[src/rtl/elevator_pkg.sv]
// Shared floor codes, FSM state encoding and helpers for the elevator call scheduler.
package elevator_pkg;

    localparam logic [1:0] FLOOR_A    = 2'b00;
    localparam logic [1:0] FLOOR_B    = 2'b01;
    localparam logic [1:0] FLOOR_C    = 2'b10;
    localparam logic [1:0] FLOOR_NONE = 2'b11;

    localparam int DWELL_TICKS_DEF = 3;

    typedef enum logic [2:0] {
        ST_IDLE       = 3'd0,
        ST_CLOSE_WAIT = 3'd1,
        ST_MOVE       = 3'd2,
        ST_DOOR       = 3'd3,
        ST_HALT       = 3'd4
    } state_t;

    // One-hot call mask for a floor code; "between floors" maps to no floor.
    function automatic logic [2:0] floor_onehot(input logic [1:0] floor_code);
        logic [2:0] oh;
        case (floor_code)
            FLOOR_A: oh = 3'b001;
            FLOOR_B: oh = 3'b010;
            FLOOR_C: oh = 3'b100;
            default: oh = 3'b000;
        endcase
        return oh;
    endfunction

endpackage

[src/rtl/elevator_target_select.sv]
// SCAN target selection: nearest pending floor ahead in the sweep, else nearest behind
// with the sweep reversed; a pending call at the current floor always wins.
module elevator_target_select
    import elevator_pkg::*;
(
    input  logic [2:0] pending_i,
    input  logic [1:0] cur_floor_i,
    input  logic       dir_up_i,
    output logic [1:0] target_o,
    output logic       target_valid_o,
    output logic       next_dir_up_o
);

    // Behind is scanned first and ahead second, each far-to-near, so the last hit is the answer.
    always_comb begin
        int cur_int;
        int f_int;
        target_o       = cur_floor_i;
        target_valid_o = 1'b0;
        next_dir_up_o  = dir_up_i;
        cur_int        = int'(cur_floor_i);
        f_int          = 0;
        if (cur_floor_i == FLOOR_NONE) begin
            target_valid_o = 1'b0;
        end else if ((pending_i & floor_onehot(cur_floor_i)) != 3'b000) begin
            target_valid_o = 1'b1;
        end else begin
            for (int d = 2; d >= 1; d--) begin
                f_int = dir_up_i ? (cur_int - d) : (cur_int + d);
                if (f_int >= 0 && f_int <= 2 &&
                    (pending_i & floor_onehot(f_int[1:0])) != 3'b000) begin
                    target_o       = f_int[1:0];
                    target_valid_o = 1'b1;
                    next_dir_up_o  = ~dir_up_i;
                end else begin
                    target_valid_o = target_valid_o;
                end
            end
            for (int d = 2; d >= 1; d--) begin
                f_int = dir_up_i ? (cur_int + d) : (cur_int - d);
                if (f_int >= 0 && f_int <= 2 &&
                    (pending_i & floor_onehot(f_int[1:0])) != 3'b000) begin
                    target_o       = f_int[1:0];
                    target_valid_o = 1'b1;
                    next_dir_up_o  = dir_up_i;
                end else begin
                    target_valid_o = target_valid_o;
                end
            end
        end
    end

endmodule

[src/rtl/elevator_call_scheduler.sv]
// Collective-control scheduler for a 3-floor car: call register, SCAN sequencing FSM,
// door dwell counter. All outputs are registered.
module elevator_call_scheduler
    import elevator_pkg::*;
#(
    parameter int DWELL_TICKS = DWELL_TICKS_DEF,
    parameter int CNT_W       = 3
) (
    input  logic       clk,
    input  logic       reset,
    input  logic       tick,
    input  logic [2:0] call_ext,
    input  logic [2:0] call_int,
    input  logic [1:0] cur_floor,
    input  logic       door_closed,
    input  logic       alarm,
    output logic [2:0] pending,
    output logic [1:0] target,
    output logic       target_valid,
    output logic       motor_up,
    output logic       motor_down,
    output logic       door_open_req,
    output logic       dir_up,
    output logic       halted
);

    localparam logic [CNT_W-1:0] DWELL_LAST = CNT_W'(DWELL_TICKS - 1);
    localparam logic [CNT_W-1:0] CNT_ZERO   = {CNT_W{1'b0}};
    localparam logic [CNT_W-1:0] CNT_ONE    = CNT_W'(1);

    state_t           state_q, state_d;
    logic [2:0]       pending_q, pending_d;
    logic [1:0]       target_q, target_d;
    logic             target_valid_q, target_valid_d;
    logic             motor_up_q, motor_up_d;
    logic             motor_down_q, motor_down_d;
    logic             door_q, door_d;
    logic             dir_up_q, dir_up_d;
    logic             halted_q, halted_d;
    logic [CNT_W-1:0] dwell_q, dwell_d;
    logic [1:0]       last_floor_q, last_floor_d;

    logic       cur_valid_s;
    logic [1:0] pos_s;
    logic [2:0] cur_oh_s;
    logic       cur_call_s;
    logic [2:0] clr_mask_s;
    logic [1:0] sel_target_s, mv_target_s;
    logic       sel_valid_s, mv_valid_s;
    logic       sel_dir_s, mv_dir_s;

    // Between floors the car is located by the last floor it passed.
    assign cur_valid_s = (cur_floor != FLOOR_NONE);
    assign pos_s       = cur_valid_s ? cur_floor : last_floor_q;
    assign cur_oh_s    = floor_onehot(cur_floor);
    assign cur_call_s  = ((call_ext | call_int) & cur_oh_s) != 3'b000;

    elevator_target_select u_sel_idle (
        .pending_i      (pending_q),
        .cur_floor_i    (pos_s),
        .dir_up_i       (dir_up_q),
        .target_o       (sel_target_s),
        .target_valid_o (sel_valid_s),
        .next_dir_up_o  (sel_dir_s)
    );

    // While moving, the floor just left is excluded so only floors still ahead can retarget.
    elevator_target_select u_sel_move (
        .pending_i      (pending_q & ~floor_onehot(pos_s)),
        .cur_floor_i    (pos_s),
        .dir_up_i       (dir_up_q),
        .target_o       (mv_target_s),
        .target_valid_o (mv_valid_s),
        .next_dir_up_o  (mv_dir_s)
    );

    // Next-state, target/direction latch and dwell counter.
    always_comb begin
        state_d  = state_q;
        target_d = target_q;
        dir_up_d = dir_up_q;
        dwell_d  = dwell_q;
        case (state_q)
            ST_IDLE: begin
                if (alarm) begin
                    state_d = ST_HALT;
                end else if (cur_valid_s && (pending_q & cur_oh_s) != 3'b000) begin
                    state_d  = ST_DOOR;
                    target_d = cur_floor;
                    dwell_d  = CNT_ZERO;
                end else if (sel_valid_s) begin
                    state_d  = ST_CLOSE_WAIT;
                    target_d = sel_target_s;
                    dir_up_d = sel_dir_s;
                end else begin
                    state_d = ST_IDLE;
                end
            end
            ST_CLOSE_WAIT: begin
                if (alarm) begin
                    state_d = ST_HALT;
                end else if (door_closed) begin
                    state_d = ST_MOVE;
                end else begin
                    state_d = ST_CLOSE_WAIT;
                end
            end
            ST_MOVE: begin
                if (cur_valid_s && cur_floor == target_q) begin
                    state_d = ST_DOOR;
                    dwell_d = CNT_ZERO;
                end else if (mv_valid_s) begin
                    target_d = mv_target_s;
                    dir_up_d = mv_dir_s;
                end else begin
                    state_d = ST_MOVE;
                end
            end
            ST_DOOR: begin
                if (alarm) begin
                    state_d = ST_HALT;
                end else if (cur_call_s) begin
                    dwell_d = CNT_ZERO;
                end else if (tick) begin
                    if (dwell_q == DWELL_LAST) begin
                        state_d = ST_IDLE;
                        dwell_d = CNT_ZERO;
                    end else begin
                        dwell_d = dwell_q + CNT_ONE;
                    end
                end else begin
                    dwell_d = dwell_q;
                end
            end
            ST_HALT: begin
                if (!alarm) begin
                    state_d = ST_DOOR;
                    dwell_d = CNT_ZERO;
                end else begin
                    state_d = ST_HALT;
                end
            end
            default: begin
                state_d = ST_IDLE;
                dwell_d = CNT_ZERO;
            end
        endcase
    end

    // Call latch; the current floor is masked for as long as the door is being served there.
    always_comb begin
        if (state_d == ST_DOOR) begin
            clr_mask_s = cur_oh_s;
        end else begin
            clr_mask_s = 3'b000;
        end
        pending_d = (pending_q | call_ext | call_int) & ~clr_mask_s;
    end

    // Registered output values derived from the next state.
    always_comb begin
        motor_up_d     = 1'b0;
        motor_down_d   = 1'b0;
        target_valid_d = (state_d == ST_CLOSE_WAIT) || (state_d == ST_MOVE);
        door_d         = (state_d == ST_DOOR) || (state_d == ST_HALT && cur_valid_s);
        halted_d       = (state_d == ST_HALT);
        last_floor_d   = pos_s;
        if (state_d == ST_MOVE) begin
            if (cur_valid_s) begin
                motor_up_d   = (target_d > cur_floor);
                motor_down_d = (target_d < cur_floor);
            end else begin
                motor_up_d   = motor_up_q;
                motor_down_d = motor_down_q;
            end
        end else begin
            motor_up_d   = 1'b0;
            motor_down_d = 1'b0;
        end
    end

    // State and output registers with synchronous reset.
    always_ff @(posedge clk) begin
        if (reset) begin
            state_q        <= ST_IDLE;
            pending_q      <= 3'b000;
            target_q       <= FLOOR_A;
            target_valid_q <= 1'b0;
            motor_up_q     <= 1'b0;
            motor_down_q   <= 1'b0;
            door_q         <= 1'b0;
            dir_up_q       <= 1'b1;
            halted_q       <= 1'b0;
            dwell_q        <= CNT_ZERO;
            last_floor_q   <= FLOOR_A;
        end else begin
            state_q        <= state_d;
            pending_q      <= pending_d;
            target_q       <= target_d;
            target_valid_q <= target_valid_d;
            motor_up_q     <= motor_up_d;
            motor_down_q   <= motor_down_d;
            door_q         <= door_d;
            dir_up_q       <= dir_up_d;
            halted_q       <= halted_d;
            dwell_q        <= dwell_d;
            last_floor_q   <= last_floor_d;
        end
    end

    assign pending       = pending_q;
    assign target        = target_q;
    assign target_valid  = target_valid_q;
    assign motor_up      = motor_up_q;
    assign motor_down    = motor_down_q;
    assign door_open_req = door_q;
    assign dir_up        = dir_up_q;
    assign halted        = halted_q;

endmodule

[config.mk]
export PLATFORM = ihp-sg13g2
export DESIGN_NAME = elevator_call_scheduler
export DESIGN_NICKNAME = d
export VERILOG_FILES = /design/src/rtl/elevator_pkg.sv /design/src/rtl/elevator_target_select.sv /design/src/rtl/elevator_call_scheduler.sv
export SDC_FILE = /design/constraint.sdc
export NUM_CORES = 1
export LEC_CHECK = 0
export BUFFER_PORTS_ARGS = -buffer_cell sg13g2_buf_2
export CORE_ASPECT_RATIO = 0.9
export CORE_MARGIN = 25
export CORE_UTILIZATION = 50
export DETAILED_ROUTE_END_ITERATION = 6
export GPL_ROUTABILITY_DRIVEN = 1
export PLACE_DENSITY = 0.81
export SKIP_CTS_REPAIR_TIMING = 1
export SLEW_MARGIN = 20
export SYNTH_ARGS = -nofsm -noshare
export SYNTH_HDL_FRONTEND = slang
export SYNTH_HIERARCHICAL = 1
export SYNTH_SLANG_ARGS = --single-unit
[constraint.sdc]
create_clock -name clk -period 4.6 [get_ports clk]
set_clock_uncertainty 0.15 [all_clocks]
set_input_delay 0.23 -clock clk [delete_from_list [all_inputs] [get_ports clk]]
set_output_delay 0.23 -clock clk [all_outputs]
set_load 0.02 [all_outputs]
==> impl_metrics.tcl, run 1 <==
set metrics [dict create \
    yosysWarnings 5 \
    startpoint "cur_floor[1]" \
    ys_types 27 \
    drt_iter0_drc 133 \
    final_cell_mix "24 x o21ai_1, 23 x inv_1, 23 x buf_2, 22 x nor2_1" \
    fin_total_pwr_uw 416 \
    cts.clk_slew.worst_paths_ns 0.04 \
    vias_per_cell 6.10 \
    core_um2 5290 \
    wl_metal4_um 211 \
    die_h_um 121 \
    synth_top_area_cell "dfrbpq_1" \
    num_antenna_cells 0 \
    crit_arrival_ns 2.10 \
    cts_tree "done" \
    slew_viol_final 0 \
    reg2reg_to "motor_up" \
    maxCapViolations 0 \
    startpoint_type "input pin" \
    drtAntennaViolNets 0 \
    drc 0 \
    whs_endpoint "pending[2]" \
    p_leak_nw 142 \
    mostFrequentLayoutCell "o21ai_1" \
    avgSynthCellArea_um2 12.6 \
    synth_area_um2 2760 \
    hold_depth 3 \
    grt_start_max_net_pins 9 \
    cp-end-kind "register" \
    overflow 0 \
    peakVddDrop_v 0.00135 \
    vias 1664 \
    grt_pass1_wl_um 9260 \
    rsz0062_at_grt "no" \
    grt.total_usage 0.0542 \
    initial_core_util 0.522 \
    hold_viol_final 0 \
    clk_path_buf_depth 2 \
    drt_wl_total_um 5720 \
    synth_cells 219 \
    syn_to_final_growth_pct 15.1 \
    cts.sinks 18 \
    die-area_um2 15500 \
    final.period_utilization 0.482 \
    r2r_setup_slack_ns 2.58 \
    die_width_um 128 \
    place_hpwl_um 4600 \
    numPortBuffers 23 \
    final_cells 273 \
    hp-start "call_int[2]" \
    fin_setup_tns_ns 0 \
    metal3WireLength_um 2570 \
    relSlewSlack 0.849 \
    dp.cells 266 \
    status "finished clean" \
    worstSkewPairLatency_ns 0.20 \
    crit_type "input pin to register" \
    grt_antenna_before_repair 0 \
    hold_class "input pin to register" \
    grt_pass1_vias 1610 \
    cts_root_buf "buf_4" \
    ys_seq_area_frac 0.319 \
    drt_first_pass_iters 4 \
    period_needed_ns 2.22 \
    r2r_cells 10 \
    nNetsFinal 286 \
    drive_gt1_frac 0.106 \
    max_freq_mhz 451 \
    worstMarginPinSlew_ns 0.378 \
    io_pins 24 \
    rr_startpoint "last_floor_q[1]" \
    htree_levels 2 \
    synth_area_leaders "dfrbpq_1 32%, o21ai_1 7.9%, nor2_1 5.8%" \
    gp_congestion 0.489 \
    n_tap_cell 0 \
    wl_metal2_um 2940 \
    worst-path-max-fanout 8 \
    setup_viol_count_final 0 \
    fin_util 0.601 \
    drv_fanout 0 \
    critPathRequiredTime_ns 4.49 \
    ys_ff_latch 18 \
    num_rows 18 \
    synth_top_area_frac 0.319 \
    cellPowerDensity_nw_per_um2 131 \
    wl_per_cell_um 20.9 \
    cts_buffers 5 \
]
worst max-delay path by stage:
stage	end	slack [ns]
CTS	pending[1]	2.40
detailed placement	pending[1]	2.21
floorplan	motor_up	2.56
finish	pending[1]	2.38
global placement	pending[1]	2.23
global route	motor_down	2.16
where the power goes:
| part | internal, mW | total (mW) | switching (mW) |
|---|---|---|---|
| logic | 0.0413 | 0.104 | 0.0631 |
| clock network | 0.0413 | 0.0811 | 0.0397 |
| registers | 0.224 | 0.230 | 0.00680 |
final cells by class:
cell class / count / area [um2]
Tie cell: 18 / 131
Fill cell: 307 / 2110
Inverter: 21 / 114
Clock inverter: 2 / 10.9
Sequential cell: 18 / 882
Timing Repair Buffer: 37 / 310
Multi-Input combinational cell: 172 / 1660
Clock buffer: 5 / 72.6
sequential cells by signal, indices dropped and copies added (netlist names):
register,cells
dir_up,1
door_open_req,1
dwell_q,3
last_floor_q,2
motor_down,1
motor_up,1
pending,3
state_q,3
target,2
target_valid,1
critical path, stage by stage:
cell,delay (ns)
buf_2,0.08
buf_1,0.15
inv_1,0.10
o21ai_1,0.15
inv_1,0.07
buf_1,0.16
buf_1,0.18
a22oi_1,0.18
nor2_1,0.12
or4_1,0.12
nand3_1,0.11
nand3_1,0.08
nand2b_1,0.15
a221oi_1,0.21
metrics by stage:
step           hold WS (ns)  cell area, um2  worst slack (ns)
2_1_floorplan         0.141            2890              2.56
3_3_place_gp          0.162            3100              2.23
3_5_place_dp          0.174            3100              2.21
4_1_cts               0.132            3180              2.40
5_1_grt               0.145            3180              2.16
6_report              0.133            3180              2.38
cell usage after synthesis:
library cell   n
a21o_1         5
a21oi_1        9
a221oi_1       7
a22oi_1        6
and2_1         8
and3_1         4
buf_1          4
buf_8          3
dfrbpq_1      18
inv_1         21
mux2_1         4
nand2_1       15
nand2b_1       6
nand3_1       17
nand3b_1       3
nand4_1        8
nor2_1        22
nor2b_1       13
nor2b_2        1
nor3_1        11
nor4_1         3
o21ai_1       24
or2_1          3
or3_1          1
or4_1          1
tiehi          1
xnor2_1        1
logic make-up after synthesis:
family / count (synthesis) / share of synthesized area
xor gates and xnor gates: 1 / 0.00525
muxes: 4 / 0.0263
buffers and inverters: 28 / 0.0775
and+or+nand+nor: 116 / 0.378
DFF: 18 / 0.319
other: 1 / 0.00263
AOI/OAI and AO/OA: 51 / 0.192
per-layer routing:
metal	track usage	vias up	share of wire
Metal5	0	-	0
Metal4	0	0	0.037
Metal3	0.0859	46	0.45
Metal2	0.136	746	0.51
Metal1	-	872	-
No activity file was read; power rests on OpenSTA's default activity.
==> run 2, diff against run 1 <==
Settings changed: PLACE_DENSITY 0.81 to 0.84.
Clock period 4.6 ns to 1.8 ns, I/O delays scaled along.
==> run 2 against run 1 <==
  * The run now ends with setup timing unresolved
  * Non-clock buffer count up 37
  * Largest power group unchanged
  * Critical path type is now register to register
  * Combinational power grew to 3.0 times the previous value
  * Hold slack worse by 0.12 ns
  * Highest routed layer is now Metal5
  * Final cell count is 14% higher
==> impl_metrics.tcl, run 2 (synthesis results as in run 1) <==
set metrics [dict create \
    clk_path_buf_depth 2 \
    drt_first_pass_iters 4 \
    syn_to_final_growth_pct 27.4 \
    worst-path-max-fanout 7 \
    nNetsFinal 323 \
    wl_metal2_um 3260 \
    preCtsSetupSlack_ns -0.0842 \
    startpoint_type "register" \
    reg2reg_to "motor_up" \
    cts_buffers 5 \
    num_rows 18 \
    grt_pass1_wl_um 10200 \
    hold_depth 3 \
    period_needed_ns 1.81 \
    worstMarginPinSlew_ns 0.388 \
    mostFrequentLayoutCell "buf_1" \
    cellPowerDensity_nw_per_um2 316 \
    core_um2 5290 \
    worstSkewPairLatency_ns 0.20 \
    drc 0 \
    cp-end-kind "register" \
    cts.sinks 18 \
    n_tap_cell 0 \
    die-area_um2 15500 \
    peakVddDrop_v 0.00259 \
    die_h_um 121 \
    r2r_setup_slack_ns -0.006 \
    vias_per_cell 6.24 \
    crit_type "register to register" \
    maxCapViolations 0 \
    fin_util 0.665 \
    critPathRequiredTime_ns 1.73 \
    setup_viol_count_final 1 \
    grt_pass1_vias 1723 \
    grt_start_max_net_pins 9 \
    drtAntennaViolNets 0 \
    fill_cells 290 \
    whs_endpoint "pending[0]" \
    hold_viol_final 0 \
    hp-start "call_ext[0]" \
    status "complete, but fails checks" \
    grt_antenna_before_repair 0 \
    r2r_cells 11 \
    numPortBuffers 23 \
    violations "setup timing" \
    cts.clk_slew.worst_paths_ns 0.04 \
    wl_per_cell_um 22.2 \
    drt_wl_total_um 6880 \
    final.period_utilization 1.00 \
    layout_setup_ws_ns -0.00558 \
    htree_levels 2 \
    cts_tree "done" \
    hold_class "input pin to register" \
    gp_congestion 0.489 \
    p_leak_nw 126 \
    metal3WireLength_um 2840 \
    place_hpwl_um 4840 \
    final_cell_mix "43 x buf_1, 26 x buf_2, 24 x o21ai_1, 22 x nor2_1, 21 x inv_1" \
    rr_startpoint "last_floor_q[0]" \
    wl_metal4_um 742 \
    drv_fanout 0 \
    overflow 0 \
    initial_core_util 0.522 \
    slew_viol_final 0 \
    die_width_um 128 \
    num_antenna_cells 0 \
    relSlewSlack 0.845 \
    vias 1934 \
    crit_arrival_ns 1.73 \
    grt.total_usage 0.0591 \
    drive_gt1_frac 0.123 \
    max_freq_mhz 554 \
    cts_root_buf "buf_4" \
    drt_iter0_drc 271 \
    io_pins 24 \
]
-- run 2: cell count changes in the layout (fill, tap and decap cells not counted) --
cell           delta
buf_1            +29
dlygate4sd3_1     +5
a21oi_1           -3
a21oi_2           +3
buf_2             +3
inv_1             -2
inv_2             +2
and3_1            -1
and3_2            +1
-- run 2: worst max-delay path, stage by stage (launching register included) --
cell	delay, ns
dfrbpq_1	0.18
o21ai_1	0.21
inv_2	0.07
a21oi_2	0.14
inv_1	0.06
a22oi_1	0.09
and3_2	0.19
a21oi_1	0.09
a221oi_1	0.19
buf_2	0.15
o21ai_1	0.07
a21o_1	0.11
-- run 2: layer usage --
metal | track usage | part of all wire | vias up
Metal5 | 0 | 0.0047 | -
Metal4 | 0 | 0.11 | 4
Metal3 | 0.0907 | 0.41 | 121
Metal2 | 0.153 | 0.47 | 857
Metal1 | - | - | 952
-- run 2: report_power, final --
group | switching (mW) | internal, mW
sequential | 0.0174 | 0.571
clock | 0.107 | 0.106
combinational | 0.182 | 0.129
-- run 2: cell type report --
cell class                      instances  area [um2]  area share
Clock buffer                            5        72.6      0.0206
Clock inverter                          2        10.9     0.00309
Inverter                               21         118      0.0335
Multi-Input combinational cell        172        1680       0.476
Sequential cell                        18         882       0.251
Tie cell                               18         131      0.0371
Timing Repair Buffer                   74         630       0.179
-- run 2: through the flow --
stage | TNS [ns] | instances | hold slack (ns) | total power [mW] | cell area [um2]
after floorplan | 0 | 236 | 0.0871 | 0.791 | 2900
after global placement | 0 | 275 | 0.117 | 0.863 | 3180
after detailed placement | -0.161 | 275 | 0.123 | 0.870 | 3180
after CTS | -0.0815 | 282 | -0.0751 | 1.08 | 3260
after global routing | -0.526 | 310 | 0.0282 | 1.17 | 3520
final | -0.00558 | 310 | 0.0144 | 1.11 | 3520
-- run 2: worst max path at each step --
stage,startpoint,end,slack [ns],cells after the start
after floorplan,cur_floor[0],motor_up,0.01,12
after global placement,cur_floor[1],motor_up,0.05,12
after detailed placement,cur_floor[1],motor_up,-0.08,12
after CTS,last_floor_q[1],motor_up,-0.05,10
after global routing,last_floor_q[0],motor_up,-0.16,11
final,last_floor_q[0],motor_up,-0.006,11
